==> config.mk <==
export PLATFORM = ihp-sg13g2
export DESIGN_NAME = demux_chan_sequencer
export DESIGN_NICKNAME = d
export VERILOG_FILES = /design/src/rtl/demux_chan_sequencer_pkg.sv /design/src/rtl/demux_chan_sequencer_lowest_set_idx.sv /design/src/rtl/demux_chan_sequencer.sv
export SDC_FILE = /design/constraint.sdc
export NUM_CORES = 1
export LEC_CHECK = 0
export BUFFER_PORTS_ARGS = -buffer_cell sg13g2_buf_2
export CAP_MARGIN = 25
export CORE_UTILIZATION = 39
export CTS_BUF_LIST = sg13g2_buf_8 sg13g2_buf_16
export DETAILED_ROUTE_END_ITERATION = 10
export HOLD_SLACK_MARGIN = 0.03
export SETUP_SLACK_MARGIN = 0.05
export SLEW_MARGIN = 10
export SYNTH_ARGS = -nofsm -noshare
export SYNTH_HDL_FRONTEND = slang
export SYNTH_SLANG_ARGS = --single-unit
==> constraint.sdc <==
create_clock -name clk -period 2.7 [get_ports clk]
set_input_delay 0.27 -clock clk [delete_from_list [all_inputs] [get_ports clk]]
set_output_delay 0.27 -clock clk [all_outputs]
set_load 0.01 [all_outputs]
==> src/rtl/demux_chan_sequencer_pkg.sv <==
// -----------------------------------------------------------------------------
// demux_chan_sequencer_pkg
// Shared definitions for the demux channel sequencer: default channel count,
// select width and the sequencer state encoding.
// -----------------------------------------------------------------------------
package demux_chan_sequencer_pkg;

    localparam int NCH_DEF   = 8;
    localparam int SEL_W_DEF = 3;

    typedef enum logic [1:0] {
        IDLE  = 2'd0,
        SHIFT = 2'd1,
        GAP   = 2'd2
    } state_t;

endpackage : demux_chan_sequencer_pkg

==> src/rtl/demux_chan_sequencer_lowest_set_idx.sv <==
// -----------------------------------------------------------------------------
// lowest_set_idx
// Combinational priority encoder: returns the index of the lowest set bit of
// i_vec and whether any bit is set at all.
//
// Ports:
//   i_vec  in   NCH    vector to search
//   o_idx  out  SEL_W  index of the lowest set bit (0 when i_vec is zero)
//   o_any  out  1      i_vec has at least one bit set
// -----------------------------------------------------------------------------
module lowest_set_idx
    import demux_chan_sequencer_pkg::*;
#(
    parameter int NCH   = NCH_DEF,
    parameter int SEL_W = SEL_W_DEF
) (
    input  logic [NCH-1:0]   i_vec,
    output logic [SEL_W-1:0] o_idx,
    output logic             o_any
);

    always_comb begin
        // NOTE: defaults first so every path assigns both outputs; otherwise a latch is inferred.
        o_idx = '0;
        o_any = 1'b0;
        // Scan from the top down so the lowest set bit is the last one written.
        for (int k = NCH - 1; k >= 0; k--) begin
            if (i_vec[k]) begin
                o_idx = SEL_W'(k);
                o_any = 1'b1;
            end
        end
    end

endmodule : lowest_set_idx

==> src/rtl/demux_chan_sequencer.sv <==
// -----------------------------------------------------------------------------
// demux_chan_sequencer
// Upstream feeder for the 1-to-8 demultiplexer. Accepts a data word and a
// channel-enable mask over valid/ready, then walks the enabled channels in
// ascending order, one per cycle, driving sel/din. Pulses frame_done after the
// last channel and then holds off new words for GAP_CYCLES idle cycles.
//
// Ports:
//   clk         in   1      rising-edge clock
//   rst_n       in   1      asynchronous active-low reset
//   in_data     in   NCH    word to distribute; bit k goes to channel k
//   in_mask     in   NCH    channel enables; bit k=1 visits channel k
//   in_valid    in   1      word/mask present
//   in_ready    out  1      block can accept a word (registered)
//   hold        in   1      downstream stall; freezes delivery in SHIFT
//   abort       in   1      synchronous frame abort, back to IDLE
//   sel         out  SEL_W  demux select
//   din         out  1      demux data bit
//   out_valid   out  1      current sel/din is a delivered channel
//   frame_done  out  1      one-cycle pulse after the last channel
//   busy        out  1      state is not IDLE
// -----------------------------------------------------------------------------
module demux_chan_sequencer
    import demux_chan_sequencer_pkg::*;
#(
    parameter int NCH        = NCH_DEF,
    parameter int SEL_W      = SEL_W_DEF,
    parameter int GAP_CYCLES = 2
) (
    input  logic             clk,
    input  logic             rst_n,
    input  logic [NCH-1:0]   in_data,
    input  logic [NCH-1:0]   in_mask,
    input  logic             in_valid,
    output logic             in_ready,
    input  logic             hold,
    input  logic             abort,
    output logic [SEL_W-1:0] sel,
    output logic             din,
    output logic             out_valid,
    output logic             frame_done,
    output logic             busy
);

    localparam logic [7:0] GAP_LOAD = 8'(GAP_CYCLES);

    state_t           r_state;
    logic [NCH-1:0]   r_data;
    logic [NCH-1:0]   r_mask;
    logic [SEL_W-1:0] r_sel;
    logic             r_din;
    logic             r_in_ready;
    logic             r_frame_done;
    logic [7:0]       r_gap_cnt;

    logic             w_accept;
    logic [NCH-1:0]   w_next_mask;
    logic [SEL_W-1:0] w_init_idx;
    logic             w_init_any;
    logic [SEL_W-1:0] w_next_idx;
    logic             w_next_any;
    state_t           w_end_state;
    logic             w_end_ready;

    assign w_accept    = (r_state == IDLE) && r_in_ready && in_valid;
    // Mask with the channel currently on sel removed; its lowest bit is the next channel.
    assign w_next_mask = r_mask & ~(NCH'(1) << r_sel);

    // With no gap configured a finished frame returns straight to IDLE, ready at once.
    always_comb begin
        w_end_state = GAP;
        w_end_ready = 1'b0;
        if (GAP_CYCLES == 0) begin
            w_end_state = IDLE;
            w_end_ready = 1'b1;
        end
    end

    lowest_set_idx #(.NCH(NCH), .SEL_W(SEL_W)) u_init_idx (
        .i_vec (in_mask),
        .o_idx (w_init_idx),
        .o_any (w_init_any)
    );

    lowest_set_idx #(.NCH(NCH), .SEL_W(SEL_W)) u_next_idx (
        .i_vec (w_next_mask),
        .o_idx (w_next_idx),
        .o_any (w_next_any)
    );

    // NOTE: sequential state uses non-blocking assignments only, so every register samples pre-edge values.
    always_ff @(posedge clk or negedge rst_n) begin
        if (!rst_n) begin
            // NOTE: data/mask are plain flops, not a memory, so clearing them on reset is cheap and keeps state deterministic.
            r_state      <= IDLE;
            r_data       <= '0;
            r_mask       <= '0;
            r_sel        <= '0;
            r_din        <= 1'b0;
            r_in_ready   <= 1'b0;
            r_frame_done <= 1'b0;
            r_gap_cnt    <= '0;
        end else begin
            r_frame_done <= 1'b0;
            if (abort) begin
                // Abort wins over hold and over a word offered this cycle.
                r_state    <= IDLE;
                r_mask     <= '0;
                r_sel      <= '0;
                r_din      <= 1'b0;
                r_in_ready <= 1'b1;
                r_gap_cnt  <= '0;
            end else begin
                case (r_state)
                    IDLE: begin
                        if (w_accept) begin
                            r_in_ready <= 1'b0;
                            r_data     <= in_data;
                            r_mask     <= in_mask;
                            if (w_init_any) begin
                                r_state <= SHIFT;
                                r_sel   <= w_init_idx;
                                r_din   <= in_data[w_init_idx];
                            end else begin
                                // Empty frame: nothing to drive, just signal completion.
                                r_frame_done <= 1'b1;
                                r_state      <= w_end_state;
                                r_gap_cnt    <= GAP_LOAD;
                            end
                        end else begin
                            r_in_ready <= 1'b1;
                        end
                    end
                    SHIFT: begin
                        if (!hold) begin
                            r_mask <= w_next_mask;
                            if (w_next_any) begin
                                r_sel <= w_next_idx;
                                r_din <= r_data[w_next_idx];
                            end else begin
                                r_sel        <= '0;
                                r_din        <= 1'b0;
                                r_frame_done <= 1'b1;
                                r_state      <= w_end_state;
                                r_in_ready   <= w_end_ready;
                                r_gap_cnt    <= GAP_LOAD;
                            end
                        end
                    end
                    GAP: begin
                        // Counter started at GAP_CYCLES; leaving at 1 gives exactly GAP_CYCLES idle cycles.
                        if (r_gap_cnt <= 8'd1) begin
                            r_state    <= IDLE;
                            r_in_ready <= 1'b1;
                            r_gap_cnt  <= '0;
                        end else begin
                            r_gap_cnt <= r_gap_cnt - 8'd1;
                        end
                    end
                    default: begin
                        r_state <= IDLE;
                    end
                endcase
            end
        end
    end

    assign in_ready   = r_in_ready;
    assign sel        = r_sel;
    assign din        = r_din;
    assign frame_done = r_frame_done;
    assign busy       = (r_state != IDLE);
    // Only combinational input-to-output path: a stall suppresses delivery in the same cycle.
    assign out_valid  = (r_state == SHIFT) && !hold;

endmodule : demux_chan_sequencer

==> impl_summary.md, run 1 <==
Placed design
During placement, the flow inserted port buffers numbering 28. The wire-length estimate of the detail-placed layout is roughly 6000 microns. Routability-driven placement finished with a final weighted congestion of 0.464.

The worst setup timing slack at the placement stage is between 0.8 and 0.9 ns. Counting tap cells, the placed design contains a total of about 290 instances. Once placement finished, the instance area stood at between 0.004 and 0.005 sq mm.

Finish
The post-layout instance count excluding filler cells is 303. The most common cell after layout, fill and taps aside is sg13g2_o21ai_1. The area growth from synthesis to layout is 12.6%. The final instance area is roughly 0.0043 sq mm. The top cell types in the final layout, fill and taps aside, are sg13g2_o21ai_1 (38), sg13g2_dfrbpq_1 (32), sg13g2_buf_2 (28). The antenna diode count is 0. Of the cells placed in the final design, the portion with a size suffix greater than 1 is 13.2%.

The number of fill cells is 589. The utilization after layout is 46.0%. The number of nets at the end of the flow is 326.

The area of the multi-input gates is 0.00203 sq mm. The combined flip-flop and latch cell area is 0.00157 sq mm.

Setup path
In this run the worst path has a maximum fanout of 8. The critical path arrival is ~1.9 ns. For this design, the slowest cell found on the critical path is sg13g2_o21ai_1. For this run, the slowest stage of the critical path takes approximately 0.25 ns.

The number of buffers and inverters on the critical path is 2. Data on the critical path is required at its endpoint by approximately 2.8 ns. The critical path goes through buf_1, mux2_1, o21ai_1, nand2_2, o21ai_1, nand2_2, buf_1, nor3_1, nand2b_1. The family of cells with the greatest summed delay on the critical path is simple AND/OR/NAND/NOR gates.

STA classifies the critical path startpoint as a flip-flop. STA classifies the critical path endpoint as a flip-flop. The critical setup path kind is flip-flop to flip-flop.

STA
The time the worst path needs with I/O delays and setup is 1.85 ns. The headroom to the max-slew limit is 79.3%. The transition time at the pin with the least slew margin is around 0.52 ns. The fmax is 540 MHz. Setup total negative slack on the finished layout was measured at 0 ns. Setup repair after global routing left no endpoint under its margin. The final hold slack is 0.282 ns. The number of max-fanout violations in the final report is 0.

The final hold violation count is 0. For the final database, setup skew stands at about 0.0036 ns. After layout, the worst path uses ~69% of the clock period. The worst path meets setup with 0.848 ns of slack. Setup violations remaining at the end of the flow were counted as 0. The max-slew violation count is 0.

Die
Tap insertion was completed with 0 tapcells. The number of top-level pins is 29. The starting utilization of the core area is between 40% and 50%. The die covers about 0.018 sq mm. The die height is approximately 130 microns. The total area inside the core boundary comes to roughly 0.0093 sq mm. The count of standard-cell rows is 25.

The width of the die is between 100 and 150 microns.

Run status
The run finished with clean final reports.

Synthesis
The biggest area contributor in the post-synthesis netlist is sg13g2_dfrbpq_1. The synthesized net count is between 200 and 300. After technology mapping, the gate count stands at about 260. The flip-flop and latch count after synthesis is 32. After synthesis the cells add up to 0.00380 sq mm.

The portion of the post-synthesis area used by sequential elements is 41.2%. The total of warnings raised by yosys is 1. The area share of the largest cell type after synthesis is 41.2%. The synthesized area divided by synthesized cell count is ~15 sq um. The most used flip-flop cell after synthesis is sg13g2_dfrbpq_1. After synthesis, the netlist uses 24 different library cells.

By area the synthesized netlist is led by sg13g2_dfrbpq_1 (41%), sg13g2_o21ai_1 (9.1%), sg13g2_mux2_1 (7.2%), sg13g2_a21oi_1 (5.0%), sg13g2_nand2b_1 (4.5%).

Clocking
The total clock sinks is 32. The H-tree was split into 3 levels. The CTS tree is done.

The number of clock buffers added by TritonCTS is 9. The clock root buffer is sg13g2_buf_8. The number of buffers inserted for hold repair after clock tree synthesis is 0.

Gates resized during post-CTS repair numbered 0. The clock reaches the later pin of the worst-skew pair after ~0.17 ns. The buffers inserted during post-CTS setup optimization is 0.

The clock-pin slew on the worst setup and hold paths is approximately 0.030 ns. The maximum number of buffers from clock root to sink is 2.

Routing
The detail route stage leaves a number of antenna-violating nets equal to 0. Dividing the detail-routed via count by the number of cells gives approximately 6.6. Across all layers, the routed design uses between 2k and 2.5k vias. The number of remaining DRC errors is 0.

Summed over all layers, the routed wires come to 7700 microns. The number of iterations in the first detailed-routing pass is 5. The detailed router finished its first iteration with ~180 violations. After detailed routing, the average wire length per cell comes to 25.4 microns.

Global route
The number of global-route vias before repair is 1960. Entering global routing, the biggest net connects 9 pins. The total overflow left after global routing is 0. For this run, the total global-route usage over all layers was measured as under 10%. The first global-routing pass estimated between 10000 and 15000 microns of wire.

The initial antenna violation count came to 0.

Pwr
Overall power consumption after layout is estimated at 1.91 mW. In this run the power density over the cells is roughly 450 mW/mm^2. The analysis attributes to cell leakage a power of 330 nW. The peak supply drop is 5.30 mV.

Hold path
The class of the tightest hold or removal check is flip-flop to flip-flop.

Flow run
The max-capacitance violation count is 0.
## final timing paths
path / startpoint / endpoint / slack [ns] / cells after the start
worst max-delay path: sel[0]$_DFFE_PN0P_ / r_gap_cnt[1]$_DFFE_PN0P_ / 0.85 / 9
worst min-delay path: r_gap_cnt[7]$_DFFE_PN0P_ / r_gap_cnt[7]$_DFFE_PN0P_ / 0.28 / 2
worst max register to register: sel[0]$_DFFE_PN0P_ / r_gap_cnt[1]$_DFFE_PN0P_ / 0.85 / 9
worst min register to register: r_gap_cnt[7]$_DFFE_PN0P_ / r_gap_cnt[7]$_DFFE_PN0P_ / 0.28 / 2
max in group asynchronous: rst_n / r_mask[1]$_DFFE_PN0P_ / 1.86 / 3
min in group asynchronous: rst_n / r_gap_cnt[7]$_DFFE_PN0P_ / 0.30 / 1
## layout make-up
| class | count | share of cell area, % |
|---|---|---|
| Sequential cell | 32 | 36.6 |
| Clock buffer | 9 | 4.96 |
| Multi-Input combinational cell | 200 | 47.5 |
| Timing Repair Buffer | 43 | 8.48 |
| Inverter | 19 | 2.42 |
## logic make-up after synthesis
| logic type | count (synthesis) | share of synthesized area, % |
|---|---|---|
| simple gates | 110 | 25.6 |
| compound gates | 73 | 18.7 |
| flops | 32 | 41.2 |
| buf+inv | 27 | 5.30 |
| mux | 17 | 9.17 |
## registers in the layout (all words and copies together) (netlist names)
| register | count |
|---|---|
| frame_done | 1 |
| sel | 3 |
| r_mask | 8 |
| r_gap_cnt | 8 |
| din | 1 |
| r_data | 8 |
| in_ready | 1 |
| r_state | 2 |
## cells in the mapped netlist, types with 4 or more instances
cell,instances
sg13g2_a21o_1,7
sg13g2_nand3_1,6
sg13g2_mux2_1,15
sg13g2_nor3_1,13
sg13g2_buf_1,6
sg13g2_dfrbpq_1,32
sg13g2_nor4_1,8
sg13g2_a22oi_1,4
sg13g2_a21oi_1,21
sg13g2_nand2b_1,19
sg13g2_inv_1,19
sg13g2_nor2b_1,7
sg13g2_nor2_1,20
sg13g2_o21ai_1,38
sg13g2_nand2_1,15
sg13g2_or2_1,12
## routing by layer
| layer | share of wire (%) | wire [microns] | global-route usage, % | up-vias |
|---|---|---|---|---|
| Metal1 | - | - | - | 1025 |
| Metal2 | 54 | 4140 | 16.8 | 895 |
| Metal3 | 40 | 3050 | 8.81 | 86 |
| Metal4 | 6.5 | 500 | 0.263 | 2 |
| Metal5 | 0 | 0 | 0 | - |
## worst reg2reg max path: stages (launching register included)
cell	delay, ns
sg13g2_dfrbpq_1	0.24
sg13g2_buf_1	0.19
sg13g2_mux2_1	0.20
sg13g2_o21ai_1	0.22
sg13g2_nand2_2	0.18
sg13g2_o21ai_1	0.25
sg13g2_nand2_2	0.09
sg13g2_buf_1	0.16
sg13g2_nor3_1	0.12
sg13g2_nand2b_1	0.09
## power breakdown
group	internal (mW)	total, mW	switching (mW)
Combinational	0.278	0.614	0.336
Sequential	0.839	0.919	0.0805
Clock	0.244	0.380	0.136
Note: power is estimated with default switching activity, not from simulation.
==> run 2: changes to the inputs <==
==> constraint.sdc (replaced) <==
create_clock -name clk -period 1.6 [get_ports clk]
set_input_delay 0.16 -clock clk [delete_from_list [all_inputs] [get_ports clk]]
set_output_delay 0.16 -clock clk [all_outputs]
set_load 0.01 [all_outputs]
==> run 2 against run 1 <==
Worst setup slack worse by 0.61 ns. Worst hold slack got worse by 0.091 ns. Clock-buffer cell count stayed put. Clock power rose by 67%. Sequential power is 70% higher. Cell area rose by 2.5%. Critical path type unchanged. Die area did not move.
==> impl_summary.md, run 2 (same netlist as run 1, synthesis figures left out) <==
Run status
Status: finished, final reports clean (unchanged).

Routing
The remaining antenna violation count is 0 (unchanged). The average wire length per cell after detail routing is 24.3 microns (was 25.4 microns). The sum of Metal3 wire segment lengths after detailed routing is 3120 microns (was 3050 microns). The ratio of routed vias to standard cells is 6.26 (was 6.63). The final routed wirelength across all metal layers is 7700 microns (about the same). The number of remaining DRC errors is 0 (unchanged). The amount of wire on Metal4 after detailed routing is 228 microns (was 500 microns). The routed length on Metal2 is 4360 microns (was 4140 microns). The total vias in the final route is 1984 (was 2008). The DRC marker count from the first detailed-route iteration is 103 (was 181). The number of iterations in the first detailed-routing pass is 4 (was 5).

Setup path
The critical setup path kind was flip-flop to flip-flop (unchanged). The largest fanout on the critical path was 8 (unchanged). The data required time of the worst path is 1.65 ns (was 2.75 ns).

The category of the worst setup path capture point is a flip-flop (unchanged). The critical path arrival is 1.41 ns (was 1.91 ns). The longest individual stage delay on the worst path is 0.23 ns (was 0.25 ns). The number of buffers and inverters on the critical path is 1 (was 2). The cell with the biggest individual delay on the critical path is sg13g2_dfrbpq_2 (was sg13g2_o21ai_1). List of cells traversed by the critical path: mux2_1, o21ai_1, nand2_2, o21ai_1, nand2_2, buf_1, nor3_1, nand2b_1 (was buf_1, mux2_1, o21ai_1, nand2_2, o21ai_1, nand2_2, buf_1, nor3_1, nand2b_1). The family of cells with the greatest summed delay on the critical path is simple AND/OR/NAND/NOR gates (unchanged). The nature of the critical path startpoint is a flip-flop (unchanged).

Die
The count of standard-cell rows was 25 (unchanged). The die area was 0.0179 sq mm (unchanged). The number of top-level pins is 29 (unchanged). The placeable core region is 0.00930 sq mm (unchanged).

The starting utilization of the core area is 40.9% (unchanged). The width of the die came to 134 microns (unchanged). The number of tap cells inserted is 0 (unchanged). The die height is 134 microns (unchanged).

Placed design
The weighted congestion at the end of routability-driven global placement was 0.466 (was 0.464). The worst setup timing slack at the placement stage is 0.144 ns (was 0.879 ns). The estimated wirelength of the detail-placed design is 6160 microns (was 6040 microns).

The number of port buffers is 28 (unchanged).

STA
The max-slew violation count was 0 (unchanged). The post-route fraction of the period consumed by the critical path is 85.0% (was 68.6%). The final hold slack was 0.190 ns (was 0.282 ns). The transition time at the pin with the least slew margin is 0.357 ns (was 0.519 ns).

Unrepaired setup endpoints after global routing: no (unchanged). The final hold violation count came to 0 (unchanged). The number of max-fanout violations in the final report is 0 (unchanged). The setup TNS is 0 ns (unchanged). The number of setup violations in the final report came to 0 (unchanged). The time the worst path needs with I/O delays and setup is 1.36 ns (was 1.85 ns). The headroom to the max-slew limit is 85.7% (was 79.3%). The final setup slack of the worst path came to 0.240 ns (was 0.848 ns). The fmax is 735 MHz (was 540 MHz).

The post-route clock skew is 0.00366 ns (was 0.00360 ns).

Flow run
The max-capacitance violation count is 0 (unchanged).

Pwr
The cell leakage power is 325 nW (was 330 nW). The peak supply drop came to 4.87 mV (was 5.30 mV). The power per standard cell area is 745 mW/mm^2 (was 447 mW/mm^2).

Finish
The antenna diode count was 0 (unchanged). Largest registers: r_data: 8 flops, r_gap_cnt: 8 flops, r_mask: 8 flops (unchanged). The synthesis-to-finish area growth was 15.4% (was 12.6%). The number of nets at the end of the flow is 340 (was 326). The fraction of layout instances using a drive strength above 1 came to 13.6% (was 13.2%). Highest-count cells in the layout ignoring fill and taps: sg13g2_o21ai_1 (38), sg13g2_dfrbpq_1 (31), sg13g2_buf_2 (30) (was sg13g2_o21ai_1 (38), sg13g2_dfrbpq_1 (32), sg13g2_buf_2 (28)).

The most common cell after layout, fill and taps aside is sg13g2_o21ai_1 (unchanged).

Clocking
The maximum number of buffers from clock root to sink is 2 (unchanged). The buffers inserted during post-CTS setup optimization came to 0 (unchanged). The number of buffers inserted for hold repair after clock tree synthesis is 0 (unchanged).

The post-cts resize count is 0 (unchanged). The clock latency reported for the late side of the worst-skew pair is 0.17 ns (about the same). The number of buffers created by CTS came to 9 (unchanged). The CTS tree is done (unchanged). The clock root buffer was sg13g2_buf_8 (unchanged). The number of H-tree branching levels is 3 (unchanged). The total clock sinks is 32 (unchanged). The clock-pin slew on the worst setup and hold paths was 0.03 ns (about the same).

Global route
The residual overflow from global routing was 0 (unchanged). The first-pass GRT wire length came to 12600 microns (was 12300 microns). The number of global-route vias before repair is 2038 (was 1960). The total track usage was 6.24% (was 6.21%). The maximum number of pins on one net before global-route repair was 9 (unchanged).

The initial antenna violation count is 0 (unchanged).

Hold path
The class of the tightest hold or removal check is input pin to flip-flop (was flip-flop to flip-flop).
## run 2: changes by cell type in the layout (fill, tap and decap cells not counted), sizes merged
cell	change
buf	+14
## run 2: per-stage QoR
stage | total power [mW] | cell area, sq um | utilization, % | std cells
6_report | 3.27 | 4390 | 47.2 | 317
3_5_place_dp | 2.63 | 4170 | 44.8 | 308
5_1_grt | 3.47 | 4390 | 47.2 | 317
4_1_cts | 3.28 | 4380 | 47.1 | 317
3_3_place_gp | 2.61 | 4170 | 44.8 | 308
2_1_floorplan | 2.32 | 3800 | - | 259
## run 2: final cells by class
cell class | count | area, sq um
inverters | 19 | 103
fillers | 578 | 4910
flip-flops and latches | 32 | 1570
repair buffers | 57 | 468
multi-input cells | 200 | 2030
clock buffers | 9 | 212
## run 2: path summary, 6_finish.rpt
| kind | endpoint | startpoint | slack [ns] | cells past startpoint |
|---|---|---|---|---|
| max | r_gap_cnt[1]$_DFFE_PN0P_ | sel[0]$_DFFE_PN0P_ | 0.24 | 8 |
| min | r_data[4]$_DFFE_PN0P_ | in_data[4] | 0.19 | 2 |
| max reg2reg | r_gap_cnt[1]$_DFFE_PN0P_ | sel[0]$_DFFE_PN0P_ | 0.24 | 8 |
| min reg2reg | r_gap_cnt[7]$_DFFE_PN0P_ | r_gap_cnt[7]$_DFFE_PN0P_ | 0.29 | 2 |
| max in group asynchronous | r_mask[2]$_DFFE_PN0P_ | rst_n | 0.89 | 3 |
| min in group asynchronous | r_data[6]$_DFFE_PN0P_ | rst_n | 0.20 | 1 |
## run 2: power breakdown
part           internal [mW]  switching [mW]  total, mW
Combinational          0.504           0.569       1.07
Clock                  0.411           0.224      0.636
Sequential              1.42           0.143       1.56
## run 2: metal layers
layer / GRT usage, % / part of all wire, % / vias to the layer above
Metal5: 0 / 0 / -
Metal4: 0.158 / 3.0 / 0
Metal1: - / - / 1049
Metal2: 16.6 / 57 / 899
Metal3: 9.17 / 40 / 36
==> run 3: changes to the inputs <==
==> constraint.sdc (replaced) <==
create_clock -name clk -period 1.25 [get_ports clk]
set_input_delay 0.125 -clock clk [delete_from_list [all_inputs] [get_ports clk]]
set_output_delay 0.125 -clock clk [all_outputs]
set_load 0.01 [all_outputs]
==> run 3 against run 2 <==
The run now ends with setup timing unresolved. Core utilization rose by 7.0 points. Worst hold slack lost 0.037 ns. Cell count up 19%. Sequential power is 28% higher. Critical path depth rose by 1. Die area unchanged. First-iteration DRC count grew 85%. Global-route usage rose by 0.65 points. Sequential share of layout area down 4.6 points. Clock power is 34% higher. Clock-buffer cell count is the same. Clock skew shrank 0.00052 ns.
==> impl_summary.md, run 3 (same netlist as run 1, synthesis figures left out) <==
Run status
Status: finished with violations (was finished, final reports clean). The final reports fail on setup timing.

Die
The die area is 0.0179 sq mm (unchanged). The starting utilization of the core area is 40.9% (unchanged). The number of tap cells inserted is 0 (unchanged). The placeable core region came to 0.00930 sq mm (unchanged). The width of the die is 134 microns (unchanged). The die height was 134 microns (unchanged). The number of top-level pins is 29 (unchanged). The count of standard-cell rows is 25 (unchanged).

STA
The post-route fraction of the period consumed by the critical path came to 110% (was 85.0%). The number of setup violations in the final report is 12 (was 0). The fmax is 727 MHz (was 735 MHz).

The final hold violation count is 0 (unchanged). Unrepaired setup endpoints after global routing: yes (was no). The headroom to the max-slew limit is 88.7% (was 85.7%). The number of max-fanout violations in the final report is 0 (unchanged). The transition time at the pin with the least slew margin was 0.284 ns (was 0.357 ns). The post-route clock skew is 0.00314 ns (was 0.00366 ns). The max-slew violation count was 0 (unchanged). The setup TNS is -0.946 ns (was 0 ns). The final hold slack is 0.154 ns (was 0.190 ns). The final setup slack of the worst path is -0.126 ns (was 0.240 ns).

The time the worst path needs with I/O delays and setup is 1.38 ns (was 1.36 ns).

Finish
Largest registers: r_data: 8 flops, r_gap_cnt: 8 flops, r_mask: 8 flops (unchanged). The utilization after layout is 54.2% (was 47.2%). The fraction of layout instances using a drive strength above 1 is 19.6% (was 13.6%). The number of nets at the end of the flow is 393 (was 340). The area of the multi-input gates came to 0.00211 sq mm (was 0.00203 sq mm). The antenna diode count came to 0 (unchanged). The number of fill cells is 545 (was 578).

The synthesis-to-finish area growth is 32.6% (was 15.4%). The most common cell after layout, fill and taps aside was sg13g2_buf_1 (was sg13g2_o21ai_1). The final instance area is 0.00504 sq mm (was 0.00439 sq mm).

The combined flip-flop and latch cell area is 0.00157 sq mm (about the same). Highest-count cells in the layout ignoring fill and taps: sg13g2_buf_1 (65), sg13g2_o21ai_1 (38), sg13g2_buf_2 (36) (was sg13g2_o21ai_1 (38), sg13g2_dfrbpq_1 (31), sg13g2_buf_2 (30)). The post-layout instance count excluding filler cells is 377 (was 317).

Placed design
The weighted congestion at the end of routability-driven global placement is 0.501 (was 0.466). The cell count after placement is 347 (was 308). The number of port buffers is 28 (unchanged). The worst setup timing slack at the placement stage is -0.0884 ns (was 0.144 ns).

The total placed instance area was 0.00449 sq mm (was 0.00417 sq mm). The estimated wirelength of the detail-placed design was 6480 microns (was 6160 microns).

Setup path
The worst reg-to-reg setup slack is -0.13 ns (was 0.24 ns). The largest fanout on the critical path is 8 (unchanged). The critical setup path kind is flip-flop to flip-flop (unchanged). The critical path capture point is r_gap_cnt[3]$_DFFE_PN0P_ (was r_gap_cnt[1]$_DFFE_PN0P_).

The cell depth of the worst flop-to-flop path is 9 (was 8). The beginning of the worst register-to-register path is sel[0]$_DFFE_PN0P_ (unchanged). The nature of the critical path startpoint was a flip-flop (unchanged). The family of cells with the greatest summed delay on the critical path is compound AO/OA/AOI/OAI gates (was simple AND/OR/NAND/NOR gates). The reg-to-reg critical path endpoint was r_gap_cnt[3]$_DFFE_PN0P_ (was r_gap_cnt[1]$_DFFE_PN0P_). The longest individual stage delay on the worst path is 0.23 ns (about the same).

The critical path arrival was 1.43 ns (was 1.41 ns). The category of the worst setup path capture point was a flip-flop (unchanged). The data required time of the worst path is 1.31 ns (was 1.65 ns). The number of buffers and inverters on the critical path is 2 (was 1). List of cells traversed by the critical path: mux2_1, o21ai_1, nand2_2, o21ai_1, nand2_2, buf_8, buf_8, nor3_2, nor2_2 (was mux2_1, o21ai_1, nand2_2, o21ai_1, nand2_2, buf_1, nor3_1, nand2b_1). The cell depth of the worst setup path is 9 (was 8). The cell with the biggest individual delay on the critical path is sg13g2_dfrbpq_2 (unchanged). The launching element of the worst setup path is sel[0]$_DFFE_PN0P_ (unchanged).

Hold path
The hold path depth is 2 (unchanged). The class of the tightest hold or removal check is input pin to flip-flop (unchanged).

Pwr
The sequential fraction of design power was 42.6% (was 47.7%). The overall power is 4.66 mW (was 3.27 mW). The net switching fraction of the power is 29.3% (was 28.6%). The power per standard cell area is 924 mW/mm^2 (was 745 mW/mm^2).

The power spent charging and discharging nets is 1.36 mW (was 0.937 mW). The part of the power in combinational logic is 39.1% (was 32.8%). The share of total power in the clock network is 18.3% (was 19.4%). The internal power contribution is 3.29 mW (was 2.33 mW). The cell leakage power was 296 nW (was 325 nW).

The peak supply drop is 6.37 mV (was 4.87 mV).

Clocking
The maximum number of buffers from clock root to sink was 2 (unchanged). The CTS tree is done (unchanged). The clock root buffer is sg13g2_buf_8 (unchanged). The clock latency reported for the late side of the worst-skew pair came to 0.17 ns (about the same). The clock-pin slew on the worst setup and hold paths came to 0.03 ns (about the same). The total clock sinks is 32 (unchanged). The number of H-tree branching levels is 3 (unchanged). The number of buffers created by CTS is 9 (unchanged).

The number of buffers inserted for hold repair after clock tree synthesis is 0 (unchanged).

Global route
The first-pass GRT wire length is 13600 microns (was 12600 microns). The maximum number of pins on one net before global-route repair is 9 (unchanged). The number of global-route vias before repair was 2284 (was 2038).

The initial antenna violation count is 0 (unchanged). The total track usage is 6.89% (was 6.24%). The residual overflow from global routing is 0 (unchanged).

Routing
The DRC marker count from the first detailed-route iteration came to 191 (was 103). The total vias in the final route is 2224 (was 1984). The average wire length per cell after detail routing came to 22.5 microns (was 24.3 microns). The final routed wirelength across all metal layers is 8480 microns (was 7700 microns).

The ratio of routed vias to standard cells was 5.90 (was 6.26). The number of iterations in the first detailed-routing pass is 4 (unchanged). The remaining antenna violation count is 0 (unchanged).

The number of remaining DRC errors was 0 (unchanged).

Flow run
The max-capacitance violation count came to 0 (unchanged).
[run 3: changes by cell type in the layout (fill, tap and decap cells not counted), moves of 4 or more]
cell and delta:
sg13g2_a21oi_2 +4, sg13g2_nor3_2 +4, sg13g2_inv_1 +7, sg13g2_buf_8 +8, sg13g2_a21oi_1 -4, sg13g2_buf_2 +6, sg13g2_nor3_1 -4, sg13g2_buf_1 +38
[run 3: metal layers]
| layer | routed length, microns | track usage (%) | up-vias |
|---|---|---|---|
| Metal1 | - | - | 1169 |
| Metal2 | 4520 | 17.3 | 995 |
| Metal3 | 3700 | 10.9 | 60 |
| Metal4 | 268 | 0.105 | 0 |
| Metal5 | 0 | 0 | - |
[run 3: repair_timing]
action	4_1_cts	5_1_grt
setup buffers	10	5
pin swaps	9	7
setup endpoints to repair	30	21
resized for setup	13	20
gates cloned	0	0
[run 3: power by group through the flow]
| stage | Combinational (mW) | Sequential [mW] | Clock (mW) |
|---|---|---|---|
| finish | 1.82 | 1.99 | 0.851 |
| global route | 1.99 | 2.02 | 0.916 |
| CTS | 1.64 | 1.98 | 0.868 |
| detailed placement | 1.52 | 1.99 | 0 |
| global placement | 1.51 | 1.98 | 0 |
| floorplan | 1.02 | 1.95 | 0 |
[run 3: how the worst min path moves through the flow]
stage          slack (ns)                     start                        to
6_report             0.15                in_data[6]     r_data[6]$_DFFE_PN0P_
5_1_grt              0.14                in_data[2]     r_data[2]$_DFFE_PN0P_
3_5_place_dp         0.27  r_gap_cnt[7]$_DFFE_PN0P_  r_gap_cnt[7]$_DFFE_PN0P_
4_1_cts              0.14                in_data[7]     r_data[7]$_DFFE_PN0P_
2_1_floorplan        0.22                     rst_n           din$_DFFE_PN0P_
3_3_place_gp         0.27  r_gap_cnt[7]$_DFFE_PN0P_  r_gap_cnt[7]$_DFFE_PN0P_
[run 3: cell type report]
| class | count | share of cell area, % |
|---|---|---|
| Clock inverter | 7 | 0.756 |
| Sequential cell | 32 | 31.2 |
| Clock buffer | 9 | 4.21 |
| Timing Repair Buffer | 110 | 19.9 |
| Inverter | 19 | 2.05 |
| Multi-Input combinational cell | 200 | 41.9 |
